`src/rtl/lc3_mem_pkg.sv`:
```
// Shared types and widths for the LC3 unified-memory arbiter.
package lc3_mem_pkg;

  localparam int unsigned ADDR_W = 16;
  localparam int unsigned DATA_W = 16;
  localparam logic [DATA_W-1:0] ERR_WORD_DEF = 16'hDEAD;

  typedef enum logic [1:0] {IDLE, ACCESS, DONE} state_t;
  typedef enum logic {OWN_I, OWN_D} owner_t;

  typedef struct packed {
    logic [ADDR_W-1:0] addr;
    logic [DATA_W-1:0] wdata;
  } mem_cmd_t;

endpackage

```
`src/rtl/lc3_sat_counter.sv`:
```
// Saturating up-counter with synchronous clear; clear has priority over increment.
module lc3_sat_counter #(
  parameter int unsigned W   = 4,
  parameter int unsigned MAX = 15
) (
  input  logic         clock,
  input  logic         reset,
  input  logic         clr,
  input  logic         inc,
  output logic [W-1:0] count
);

  always_ff @(posedge clock or posedge reset) begin
    if (reset)
      count <= '0;
    else if (clr)
      count <= '0;
    else if (inc && (count != W'(MAX)))
      count <= count + W'(1);
  end

endmodule

```
`src/rtl/lc3_mem_arbiter.sv`:
```
// Arbitrates the LC3 fetch and data ports onto one single-port memory and
// sequences the req/ready handshake with a timeout abort.
module lc3_mem_arbiter
  import lc3_mem_pkg::*;
#(
  parameter int unsigned       STARVE_LIMIT = 4,
  parameter int unsigned       TIMEOUT      = 16,
  parameter logic [DATA_W-1:0] ERR_WORD     = ERR_WORD_DEF
) (
  input  logic              clock,
  input  logic              reset,
  input  logic              I_macc,
  input  logic              instrmem_rd,
  input  logic [ADDR_W-1:0] pc,
  output logic [DATA_W-1:0] Instr_dout,
  output logic              complete_instr,
  input  logic              D_macc,
  input  logic              Data_rd,
  input  logic [ADDR_W-1:0] Data_addr,
  input  logic [DATA_W-1:0] Data_din,
  output logic [DATA_W-1:0] Data_dout,
  output logic              complete_data,
  output logic              mem_req,
  output logic              mem_we,
  output logic [ADDR_W-1:0] mem_addr,
  output logic [DATA_W-1:0] mem_wdata,
  input  logic [DATA_W-1:0] mem_rdata,
  input  logic              mem_ready,
  output logic              mem_err
);

  localparam int unsigned SW = $clog2(STARVE_LIMIT + 1);
  localparam int unsigned TW = 5;

  state_t            state, state_d;
  owner_t            owner, owner_d;
  mem_cmd_t          cmd_q, cmd_d;
  logic              mem_req_d, mem_we_d, ci_d, cd_d, err_d;
  logic [DATA_W-1:0] instr_d, data_d;
  logic [SW-1:0]     starve_cnt;
  logic [TW-1:0]     tmo_cnt;
  logic              ireq, dreq, in_idle, grant_i, grant_d;

  assign ireq    = I_macc & instrmem_rd;
  assign dreq    = D_macc;
  assign in_idle = (state == IDLE);
  // Data has priority until the waiting fetch has been passed over STARVE_LIMIT times.
  assign grant_i = in_idle & ireq & (~dreq | (starve_cnt == SW'(STARVE_LIMIT)));
  assign grant_d = in_idle & dreq & ~grant_i;

  lc3_sat_counter #(.W(SW), .MAX(STARVE_LIMIT)) u_starve_cnt (
    .clock (clock),
    .reset (reset),
    .clr   (grant_i | (in_idle & ~ireq)),
    .inc   (grant_d & ireq),
    .count (starve_cnt)
  );

  lc3_sat_counter #(.W(TW), .MAX((1 << TW) - 1)) u_tmo_cnt (
    .clock (clock),
    .reset (reset),
    .clr   (in_idle),
    .inc   (state == ACCESS),
    .count (tmo_cnt)
  );

  always_ff @(posedge clock or posedge reset) begin
    if (reset) begin
      state          <= IDLE;
      owner          <= OWN_I;
      cmd_q          <= '0;
      mem_req        <= 1'b0;
      mem_we         <= 1'b0;
      Instr_dout     <= '0;
      Data_dout      <= '0;
      complete_instr <= 1'b0;
      complete_data  <= 1'b0;
      mem_err        <= 1'b0;
    end else begin
      state          <= state_d;
      owner          <= owner_d;
      cmd_q          <= cmd_d;
      mem_req        <= mem_req_d;
      mem_we         <= mem_we_d;
      Instr_dout     <= instr_d;
      Data_dout      <= data_d;
      complete_instr <= ci_d;
      complete_data  <= cd_d;
      mem_err        <= err_d;
    end
  end

  always_comb begin
    state_d   = state;
    owner_d   = owner;
    cmd_d     = cmd_q;
    mem_req_d = 1'b0;
    mem_we_d  = 1'b0;
    instr_d   = Instr_dout;
    data_d    = Data_dout;
    ci_d      = 1'b0;
    cd_d      = 1'b0;
    err_d     = mem_err;
    case (state)
      IDLE: begin
        if (grant_i || grant_d) begin
          state_d   = ACCESS;
          owner_d   = grant_d ? OWN_D : OWN_I;
          cmd_d     = '{addr: (grant_d ? Data_addr : pc), wdata: Data_din};
          mem_req_d = 1'b1;
          mem_we_d  = grant_d & ~Data_rd;
        end
      end
      ACCESS: begin
        mem_req_d = 1'b1;
        mem_we_d  = mem_we;
        if (mem_ready || (tmo_cnt == TW'(TIMEOUT - 1))) begin
          state_d   = DONE;
          mem_req_d = 1'b0;
          mem_we_d  = 1'b0;
          ci_d      = (owner == OWN_I);
          cd_d      = (owner == OWN_D);
          err_d     = mem_err | ~mem_ready;
          // Reads return memory data, or the error word on an abort.
          if (!mem_we) begin
            if (owner == OWN_D)
              data_d = mem_ready ? mem_rdata : ERR_WORD;
            else
              instr_d = mem_ready ? mem_rdata : ERR_WORD;
          end
        end
      end
      DONE:    state_d = IDLE;
      default: state_d = IDLE;
    endcase
  end

  assign mem_addr  = cmd_q.addr;
  assign mem_wdata = cmd_q.wdata;

endmodule

```
`config.mk`:
```
export PLATFORM = asap7
export DESIGN_NAME = lc3_mem_arbiter
export DESIGN_NICKNAME = d
export VERILOG_FILES = /design/src/rtl/lc3_mem_pkg.sv /design/src/rtl/lc3_sat_counter.sv /design/src/rtl/lc3_mem_arbiter.sv
export SDC_FILE = /design/constraint.sdc
export NUM_CORES = 1
export LEC_CHECK = 0
export ABC_CLOCK_PERIOD_IN_PS = 190
export BUFFER_PORTS_ARGS = -buffer_cell BUFx4_ASAP7_75t_R
export CAP_MARGIN = 25
export CORE_UTILIZATION = 30
export CORNER = BC
export CTS_CLUSTER_SIZE = 14
export DETAILED_ROUTE_END_ITERATION = 12
export HOLD_SLACK_MARGIN = 6.0
export PLACE_DENSITY_LB_ADDON = 0.15
export SYNTH_ARGS = -nofsm -noshare
export SYNTH_HDL_FRONTEND = slang
export SYNTH_SLANG_ARGS = --single-unit
```
`constraint.sdc`:
```
# times in ps, capacitances in fF
create_clock -name clock -period 190 [get_ports clock]
set_input_delay 9.5 -clock clock [delete_from_list [all_inputs] [get_ports clock]]
set_output_delay 9.5 -clock clock [all_outputs]
set_load 1 [all_outputs]
```
==> results.json, run 1 <==
{
  "status": "completed",
  "dpl_worst_slack_ps": 12.1,
  "design_area_sq_um": 93.1,
  "maxCapViolations": 0,
  "cts_tree": "done",
  "skew_ps": 3.46,
  "timing.rr.end": "mem_wdata[14]",
  "vias_per_cell": 5.55,
  "crit_path_start": "state[0]",
  "seq_area_frac_synth": 0.533,
  "mostFrequentLayoutCell": "BUFx2",
  "first_global_vias": 4838,
  "num_antenna_cells": 0,
  "p_leak_uw": 0.0484,
  "synth_warnings": 1,
  "min_path_type": "in2async",
  "peakVddDrop_uv": 7680,
  "fp.dieH_microns": 15.8,
  "p_int_uw": 2170,
  "cts_max_path_buffers": 2,
  "start_util": 0.307,
  "die_w_microns": 15.8,
  "timing.rr.start": "state[0]",
  "switching_share": 0.357,
  "final_cell_mix": "BUFx2 (188), BUFx4 (148), INVx1 (88)",
  "cts_root_buffer": "BUFx4",
  "ios": 140,
  "slew_headroom": 0.760,
  "drc": 0,
  "initialDrtViolationCount": 73,
  "placed_area_sq_um": 77.6,
  "endpoint_kind": "flip-flop",
  "synthTopCellsByArea": "DFFASRHQNx1 (53%), AOI21x1 (7.8%), INVx1 (6.8%), AND3x1 (5.7%), NAND2x1 (5.2%)",
  "clock_power_share": 0.112,
  "place_congestion": 0.549,
  "dieArea_sq_um": 249,
  "setup_viol": 0,
  "min_period_over_period": 0.960,
  "drive_gt1_frac": 0.494,
  "worst-endpoint-required_ps": 225,
  "hold_violations": 0,
  "min_period_ps": 182,
  "seq_power_share": 0.365,
  "grtUsageTotal": 0.0710,
  "grt_setup_unrepaired": "false",
  "combPwrFrac": 0.523,
  "dp_cells": 704,
  "n_fill_cell": 946,
  "htree_levels": 3,
  "synth-seq-cells": 80,
  "synthToLayoutAreaGrowth_pct": 63.7,
  "powerDensity_nw_per_um2": 36300,
  "clock_sinks": 80,
  "synth_area_sq_um": 56.8,
  "num_vias": 5051,
  "fin_nets": 876,
  "r2r.worst_path.cells": 7,
  "fin_setup_tns_ps": 0,
  "grt_max_degree": 42,
  "setup_ws_ps": 7.64,
  "startpoint_type": "flip-flop",
  "worstPathArrival_ps": 218,
  "portBuffers": 139,
  "synth_top_area_frac": 0.533,
  "clkTransAtPathRegs_ps": 20,
  "insertion_delay_ps": 48,
  "worst-setup-path-type": "reg2reg",
  "wire_per_inst_microns": 1.58,
  "netlist_instances": 386,
  "ys_types": 25,
  "ant_nets": 0,
  "synth.avg_cell_area_sq_um": 0.147,
  "worstMarginPinSlew_ps": 76.9,
  "dpl.hpwl_microns": 1010,
  "cts_buffers": 9,
  "switchingPower_uw": 1210,
  "slew_viol_final": 0,
  "worstPathMaxFanout": 24,
  "core_sq_um": 185,
  "rows": 50,
  "post_layout_nonfiller_instances": 910,
  "routed_wl_microns": 1440,
  "ff2ff_setup_slack_ps": 8,
  "grt_pass1_wl_microns": 2270,
  "overflow": 0,
  "firstDrtPassIters": 3,
  "timing.fmax_mhz": 5480,
  "synth.largest_area_cell": "DFFASRHQNx1"
}
-- per-layer routing --
metal	vias to the layer above	global-route usage	routed length, microns
M1	1984	-	-
M2	2754	0.152	575
M3	246	0.136	674
M4	67	0.0316	126
M5	0	0.0287	65
M6	0	0	0
M7	-	0	0
-- critical path: stages, from the launching register on --
cell and delay, ps:
DFFASRHQNx1 45, BUFx3 19, AND2x4 16, OAI21x1 13, BUFx6f 20, NAND2x1 15, OA21x2 17, BUFx2 13
-- cells in the mapped netlist --
master,instances
OAI21x1,10
OR3x1,5
OA31x2,1
DFFASRHQNx1,80
AOI21x1,38
BUFx12f,2
BUFx6f,1
XNOR2x2,1
NAND3x1,2
AND3x1,37
NOR2x1,3
BUFx2,11
OA21x2,20
INVx1,89
OA211x2,3
AO31x2,1
AO21x1,14
AND2x2,4
TIEHIx1,1
OR4x2,1
AOI22x1,17
BUFx3,7
AND4x1,2
NAND2x2,2
NAND2x1,34
-- what timing repair did --
action,in CTS,in global routing
endpoints found under the hold margin,150,19
endpoints found under the setup margin,0,21
setup buffers,0,2
hold buffers,146,42
resized for setup,0,1
-- power groups by stage --
stage | registers, uW | logic [uW] | clock network (uW)
floorplan | 1240 | 962 | 0
global placement | 1250 | 1570 | 0
detailed placement | 1250 | 1580 | 0
CTS | 1240 | 1730 | 389
global route | 1250 | 1860 | 407
finish | 1230 | 1770 | 379
-- flip-flops by register name, indices dropped and copies added (netlist names) --
signal,flops
Data_dout,16
Instr_dout,16
complete_data,1
complete_instr,1
mem_addr,16
mem_err,1
mem_req,1
mem_wdata,16
mem_we,1
owner,1
state,2
u_starve_cnt.count,3
u_tmo_cnt.count,5
-- metrics by stage --
step           hold slack [ps]  power [uW]   util
5_1_grt                   7.07        3510  0.503
3_3_place_gp              21.4        2830  0.419
3_5_place_dp              21.5        2840  0.419
4_1_cts                  -21.7        3360  0.484
6_report                  9.14        3380  0.503
2_1_floorplan             4.80        2200      -
-- logic make-up (layout without fill, tap and decap cells) --
logic type                Yosys count  count (layout)  synth area share
AOI/OAI and AO/OA                 104             104             0.214
xor gates and xnor gates            1               1           0.00282
buffers and inverters             110             455             0.105
DFF                                80              80             0.533
other                               1              80          0.000769
and+or+nand+nor                    90              90             0.144
-- cell type report --
class / instances / area [sq um] / area share
timing repair buffer: 350 / 30.4 / 0.326
sequential: 80 / 30.3 / 0.326
multi-input combinational: 195 / 20.6 / 0.221
inverter: 89 / 3.91 / 0.0420
tie: 80 / 3.50 / 0.0376
tap: 100 / 2.92 / 0.0313
clock buffer: 9 / 0.919 / 0.00987
clock inverter: 7 / 0.569 / 0.00611
-- worst max-delay path by stage --
| stage | end | slack [ps] |
|---|---|---|
| after global placement | mem_addr[12] | 15 |
| after floorplan | Data_dout[0] | 8 |
| after CTS | mem_wdata[14] | 3 |
| final | mem_wdata[14] | 8 |
| after detailed placement | mem_addr[12] | 12 |
| after global routing | mem_wdata[14] | 4 |
Power figures use the tool's default switching activity.
==> inputs of run 2 (changes only) <==
Settings changed: PLACE_DENSITY set to 0.55, PLACE_DENSITY_LB_ADDON 0.15 to unset.
==> run 2 against run 1 <==
Compared with the run above:
- count of clock-buffer cells in the layout grew 4
- clock power grew 19%
- routed wire length grew 6.5%
- die area is the same
- combinational power grew 5%
- power grew 5.1%
- via count grew 1.6%
==> results.json, run 2 (same netlist as run 1, synthesis figures left out) <==
{
  "status": "completed",
  "cts_root_buffer": "BUFx4",
  "worstMarginPinSlew_ps": 81.9,
  "peakVddDrop_uv": 7490,
  "core_sq_um": 185,
  "drive_gt1_frac": 0.496,
  "r2r.worst_path.cells": 5,
  "fin_nets": 880,
  "routed_wl_microns": 1530,
  "hold_violations": 0,
  "wl_m4_microns": 164,
  "startpoint_type": "flip-flop",
  "final_cell_mix": "BUFx2 (188), BUFx4 (150), INVx1 (88)",
  "cts_tree": "done",
  "num_antenna_cells": 0,
  "holdPathStages": 4,
  "clock_sinks": 80,
  "overflow": 0,
  "worstPathArrival_ps": 221,
  "fin_setup_tns_ps": 0,
  "setup_viol": 0,
  "drt-m2-wl_microns": 584,
  "slew_headroom": 0.744,
  "grt_pass1_wl_microns": 2300,
  "grt_max_degree": 33,
  "design_area_sq_um": 94.4,
  "die_w_microns": 15.8,
  "portBuffers": 139,
  "min_period_ps": 187,
  "ff2ff_setup_slack_ps": 3,
  "grtUsageTotal": 0.0713,
  "worst-endpoint-required_ps": 224,
  "maxCapViolations": 0,
  "skew_ps": 4.07,
  "min_path_type": "in2reg",
  "start_util": 0.307,
  "insertion_delay_ps": 49,
  "worst-setup-path-type": "reg2reg",
  "wire_per_inst_microns": 1.68,
  "holdPathEnd": "u_starve_cnt.count[2]",
  "clkTransAtPathRegs_ps": 18,
  "dr_wl_m3_microns": 725,
  "cts_max_path_buffers": 2,
  "p_leak_uw": 0.0501,
  "timing.rr.start": "state[0]",
  "initialDrtViolationCount": 56,
  "firstDrtPassIters": 4,
  "place_congestion": 0.585,
  "ant_nets": 0,
  "num_vias": 5130,
  "vias_per_cell": 5.61,
  "ios": 140,
  "htree_levels": 3,
  "worstPathMaxFanout": 17,
  "powerDensity_nw_per_um2": 37600,
  "fp.dieH_microns": 15.8,
  "min_period_over_period": 0.986,
  "mostFrequentLayoutCell": "BUFx2",
  "dieArea_sq_um": 249,
  "setup_ws_ps": 2.70,
  "rows": 50,
  "drc": 0,
  "endpoint_kind": "flip-flop",
  "first_global_vias": 4774,
  "highest_layer": "M5",
  "cts_buffers": 9,
  "placed_area_sq_um": 77.5,
  "slew_viol_final": 0,
  "hp-start": "D_macc",
  "timing.rr.end": "mem_addr[13]",
  "final_core_util": 0.510,
  "timing.fmax_mhz": 5340,
  "dpl_worst_slack_ps": 11.9,
  "synthToLayoutAreaGrowth_pct": 66.1,
  "dpl.hpwl_microns": 1030
}
## run 2: cell count changes in the layout (fill, tap and decap cells not counted)
cell and delta:
INVx5 -1, BUFx8 +1, INVx3 -4, BUFx10 +1, BUFx3 +2, BUFx4 +2
BUFx16f +1, INVx4 +1, BUFx24 +1, BUFx6f -3, BUFx4f +1, BUFx12 +2
## run 2: worst max path at each step
stage | startpoint | end
finish | state[0] | mem_addr[13]
global route | state[0] | mem_addr[13]
CTS | state[1] | mem_wdata[11]
detailed placement | state[1] | Data_dout[5]
global placement | u_tmo_cnt.count[2] | mem_err
floorplan | state[0] | Data_dout[0]
## run 2: area by class of cell
cell class                 count  area [sq um]
tie                           80          3.50
fill                         918          90.7
clock inverter                 3         0.262
timing repair buffer         354          31.3
sequential                    80          30.3
tap                          100          2.92
clock buffer                  13          1.63
inverter                      89          3.91
multi-input combinational    195          20.6
## run 2: report_power, final
part           switching [uW]  internal [uW]
Sequential                210           1030
Clock                     227            224
Combinational             780           1080
## run 2: layer usage
| layer | global-route usage | vias up |
|---|---|---|
| M7 | 0 | - |
| M6 | 0 | 0 |
| M5 | 0.0234 | 0 |
| M4 | 0.0351 | 69 |
| M3 | 0.133 | 302 |
| M2 | 0.160 | 2767 |
| M1 | - | 1992 |
## run 2: repair_timing
item,in CTS,in global routing
setup buffers,0,8
hold buffers,145,43
setup endpoints to repair,0,27
gates resized for setup,0,3
endpoints found under the hold margin,91,17
## run 2: stage by stage
| step | power [uW] | cells | hold slack [ps] |
|---|---|---|---|
| 3_5_place_dp | 2840 | 700 | 21.1 |
| 5_1_grt | 3690 | 914 | 6.69 |
| 4_1_cts | 3450 | 861 | -20.6 |
| 6_report | 3550 | 914 | 8.60 |
| 3_3_place_gp | 2830 | 700 | 21.3 |
| 2_1_floorplan | 2200 | 465 | 4.80 |
## run 2: worst max-delay path, stage by stage (launching register included)
cell and delay [ps]:
DFFASRHQNx1 52, AND3x1 24, OA31x2 49, AOI21x1 14, BUFx2 18, AOI22x1 9
==> inputs of run 3 (changes only) <==
Settings changed: CAP_MARGIN 25 to 20, SETUP_SLACK_MARGIN set to 10.0.
==> run 3 against run 2 <==
Compared with the run above:
- global-route usage increased by 0.099 points
- power fell by 3.4%
- combinational power fell by 7%
- register-to-register slack better by 11 ps
- clock skew is 0.86 ps lower
- fmax rose by 6.2%
- first-iteration DRC count up 55%
- clock power rose by 3%
- core utilization fell by 0.087 points
- flip-flop and latch count stayed put
- largest cell class unchanged
==> results.json, run 3 (same netlist as run 1, synthesis figures left out) <==
{
  "status": "completed",
  "ios": 140,
  "seqCellArea_sq_um": 30.3,
  "ant_nets": 0,
  "r2r.worst_path.cells": 5,
  "worst-path-stages": 5,
  "grt_pass1_wl_microns": 2320,
  "dieArea_sq_um": 249,
  "slew_headroom": 0.742,
  "placed_area_sq_um": 77.4,
  "drive_gt1_frac": 0.501,
  "max_stage_delay_ps": 58,
  "worst-setup-path-type": "reg2reg",
  "first_global_vias": 4826,
  "maxCapViolations": 0,
  "path_cells": "INVx2, AND4x1, BUFx6f, AND3x1, AO21x1",
  "overflow": 0,
  "min_path_type": "in2reg",
  "hold_violations": 0,
  "start_util": 0.307,
  "insertion_delay_ps": 48,
  "mostFrequentLayoutCell": "BUFx2",
  "cts_buffers": 9,
  "powerDensity_nw_per_um2": 36400,
  "skew_ps": 3.21,
  "fin_setup_tns_ps": 0,
  "clkTransAtPathRegs_ps": 19,
  "vias_per_cell": 5.60,
  "cts_tree": "done",
  "final_cell_mix": "BUFx2 (188), BUFx4 (148), INVx1 (87)",
  "multiInputGateArea_sq_um": 20.5,
  "wl_m4_microns": 176,
  "startpoint_type": "flip-flop",
  "crit_family": "flip-flops",
  "core_sq_um": 185,
  "peakVddDrop_uv": 6880,
  "rows": 50,
  "min_period_ps": 176,
  "dr_wl_m3_microns": 705,
  "setup_viol": 0,
  "grtUsageTotal": 0.0723,
  "initialDrtViolationCount": 87,
  "holdPathStages": 4,
  "synthToLayoutAreaGrowth_pct": 65.8,
  "wire_per_inst_microns": 1.66,
  "p_leak_uw": 0.0497,
  "routed_wl_microns": 1530,
  "place_congestion": 0.553,
  "worstPathArrival_ps": 211,
  "portBuffers": 139,
  "cts_max_path_buffers": 2,
  "clock_sinks": 80,
  "grt_setup_unrepaired": "true",
  "drt-m2-wl_microns": 576,
  "endpoint_kind": "flip-flop",
  "dpl.hpwl_microns": 1040,
  "worst-endpoint-required_ps": 224,
  "firstDrtPassIters": 4,
  "cp_num_buf_inv": 2,
  "htree_levels": 3,
  "fp.dieH_microns": 15.8,
  "num_vias": 5135,
  "grt_max_degree": 33,
  "fin_nets": 883,
  "cp_slowest_cell": "DFFASRHQNx1",
  "drc": 0,
  "min_period_over_period": 0.928,
  "design_area_sq_um": 94.3,
  "die_w_microns": 15.8,
  "n_fill_cell": 905,
  "num_antenna_cells": 0,
  "worstMarginPinSlew_ps": 82.7,
  "timing.fmax_mhz": 5670,
  "cts_root_buffer": "BUFx4",
  "worstPathMaxFanout": 16,
  "slew_viol_final": 0,
  "final_core_util": 0.509
}
-- run 3: area by class of cell --
type / instances / share of cell area
multi-input cells: 195 / 0.218
clock buffers: 13 / 0.0179
tie cells: 80 / 0.0371
clock inverters: 3 / 0.00263
well taps: 100 / 0.0309
flip-flops and latches: 80 / 0.322
inverters: 89 / 0.0416
repair buffers: 357 / 0.330
-- run 3: what timing repair did --
action	in CTS	in global routing
cloned	0	1
pin swaps	0	2
hold buffers	145	42
resized for setup	1	5
endpoints found under the setup margin	6	24
hold endpoints to repair	93	33
setup buffers	2	9
-- run 3: routing by layer --
layer  vias up  share of wire  GRT usage
M3         303           0.46      0.135
M5           0          0.043     0.0252
M4          63           0.12     0.0353
M2        2771           0.38      0.161
M1        1998              -          -
M6           0              0          0
M7           -              0          0
-- run 3: worst reg2reg max path: stages, from the launching register on --
cell         delay, ps
DFFASRHQNx1         58
INVx2               16
AND4x1              34
BUFx6f              23
AND3x1              22
AO21x1              12
-- run 3: stage by stage --
| step | hold WS (ps) | worst slack, ps | std cells | power [uW] |
|---|---|---|---|---|
| after floorplan | 4.80 | 8.16 | 465 | 2200 |
| after global routing | 6.32 | 7.97 | 917 | 3560 |
| after CTS | -20.0 | 11.4 | 865 | 3380 |
| after detailed placement | 21.2 | 10.3 | 702 | 2830 |
| final | 8.53 | 13.6 | 917 | 3430 |
| after global placement | 21.4 | 12.9 | 702 | 2820 |
-- run 3: where the power goes --
part / switching, uW / internal (uW)
clock: 228 / 235
sequential: 209 / 1030
combinational: 755 / 970
-- run 3: final timing paths --
check                                  from                    end  slack (ps)
worst min register to register  mem_addr[8]            mem_addr[8]          39
worst max register to register     state[0]           Data_dout[1]          14
min in group asynchronous             reset          mem_wdata[14]          19
worst min-delay path                 D_macc  u_starve_cnt.count[2]           9
max in group asynchronous             reset          Instr_dout[3]         107
worst max-delay path               state[0]           Data_dout[1]          14
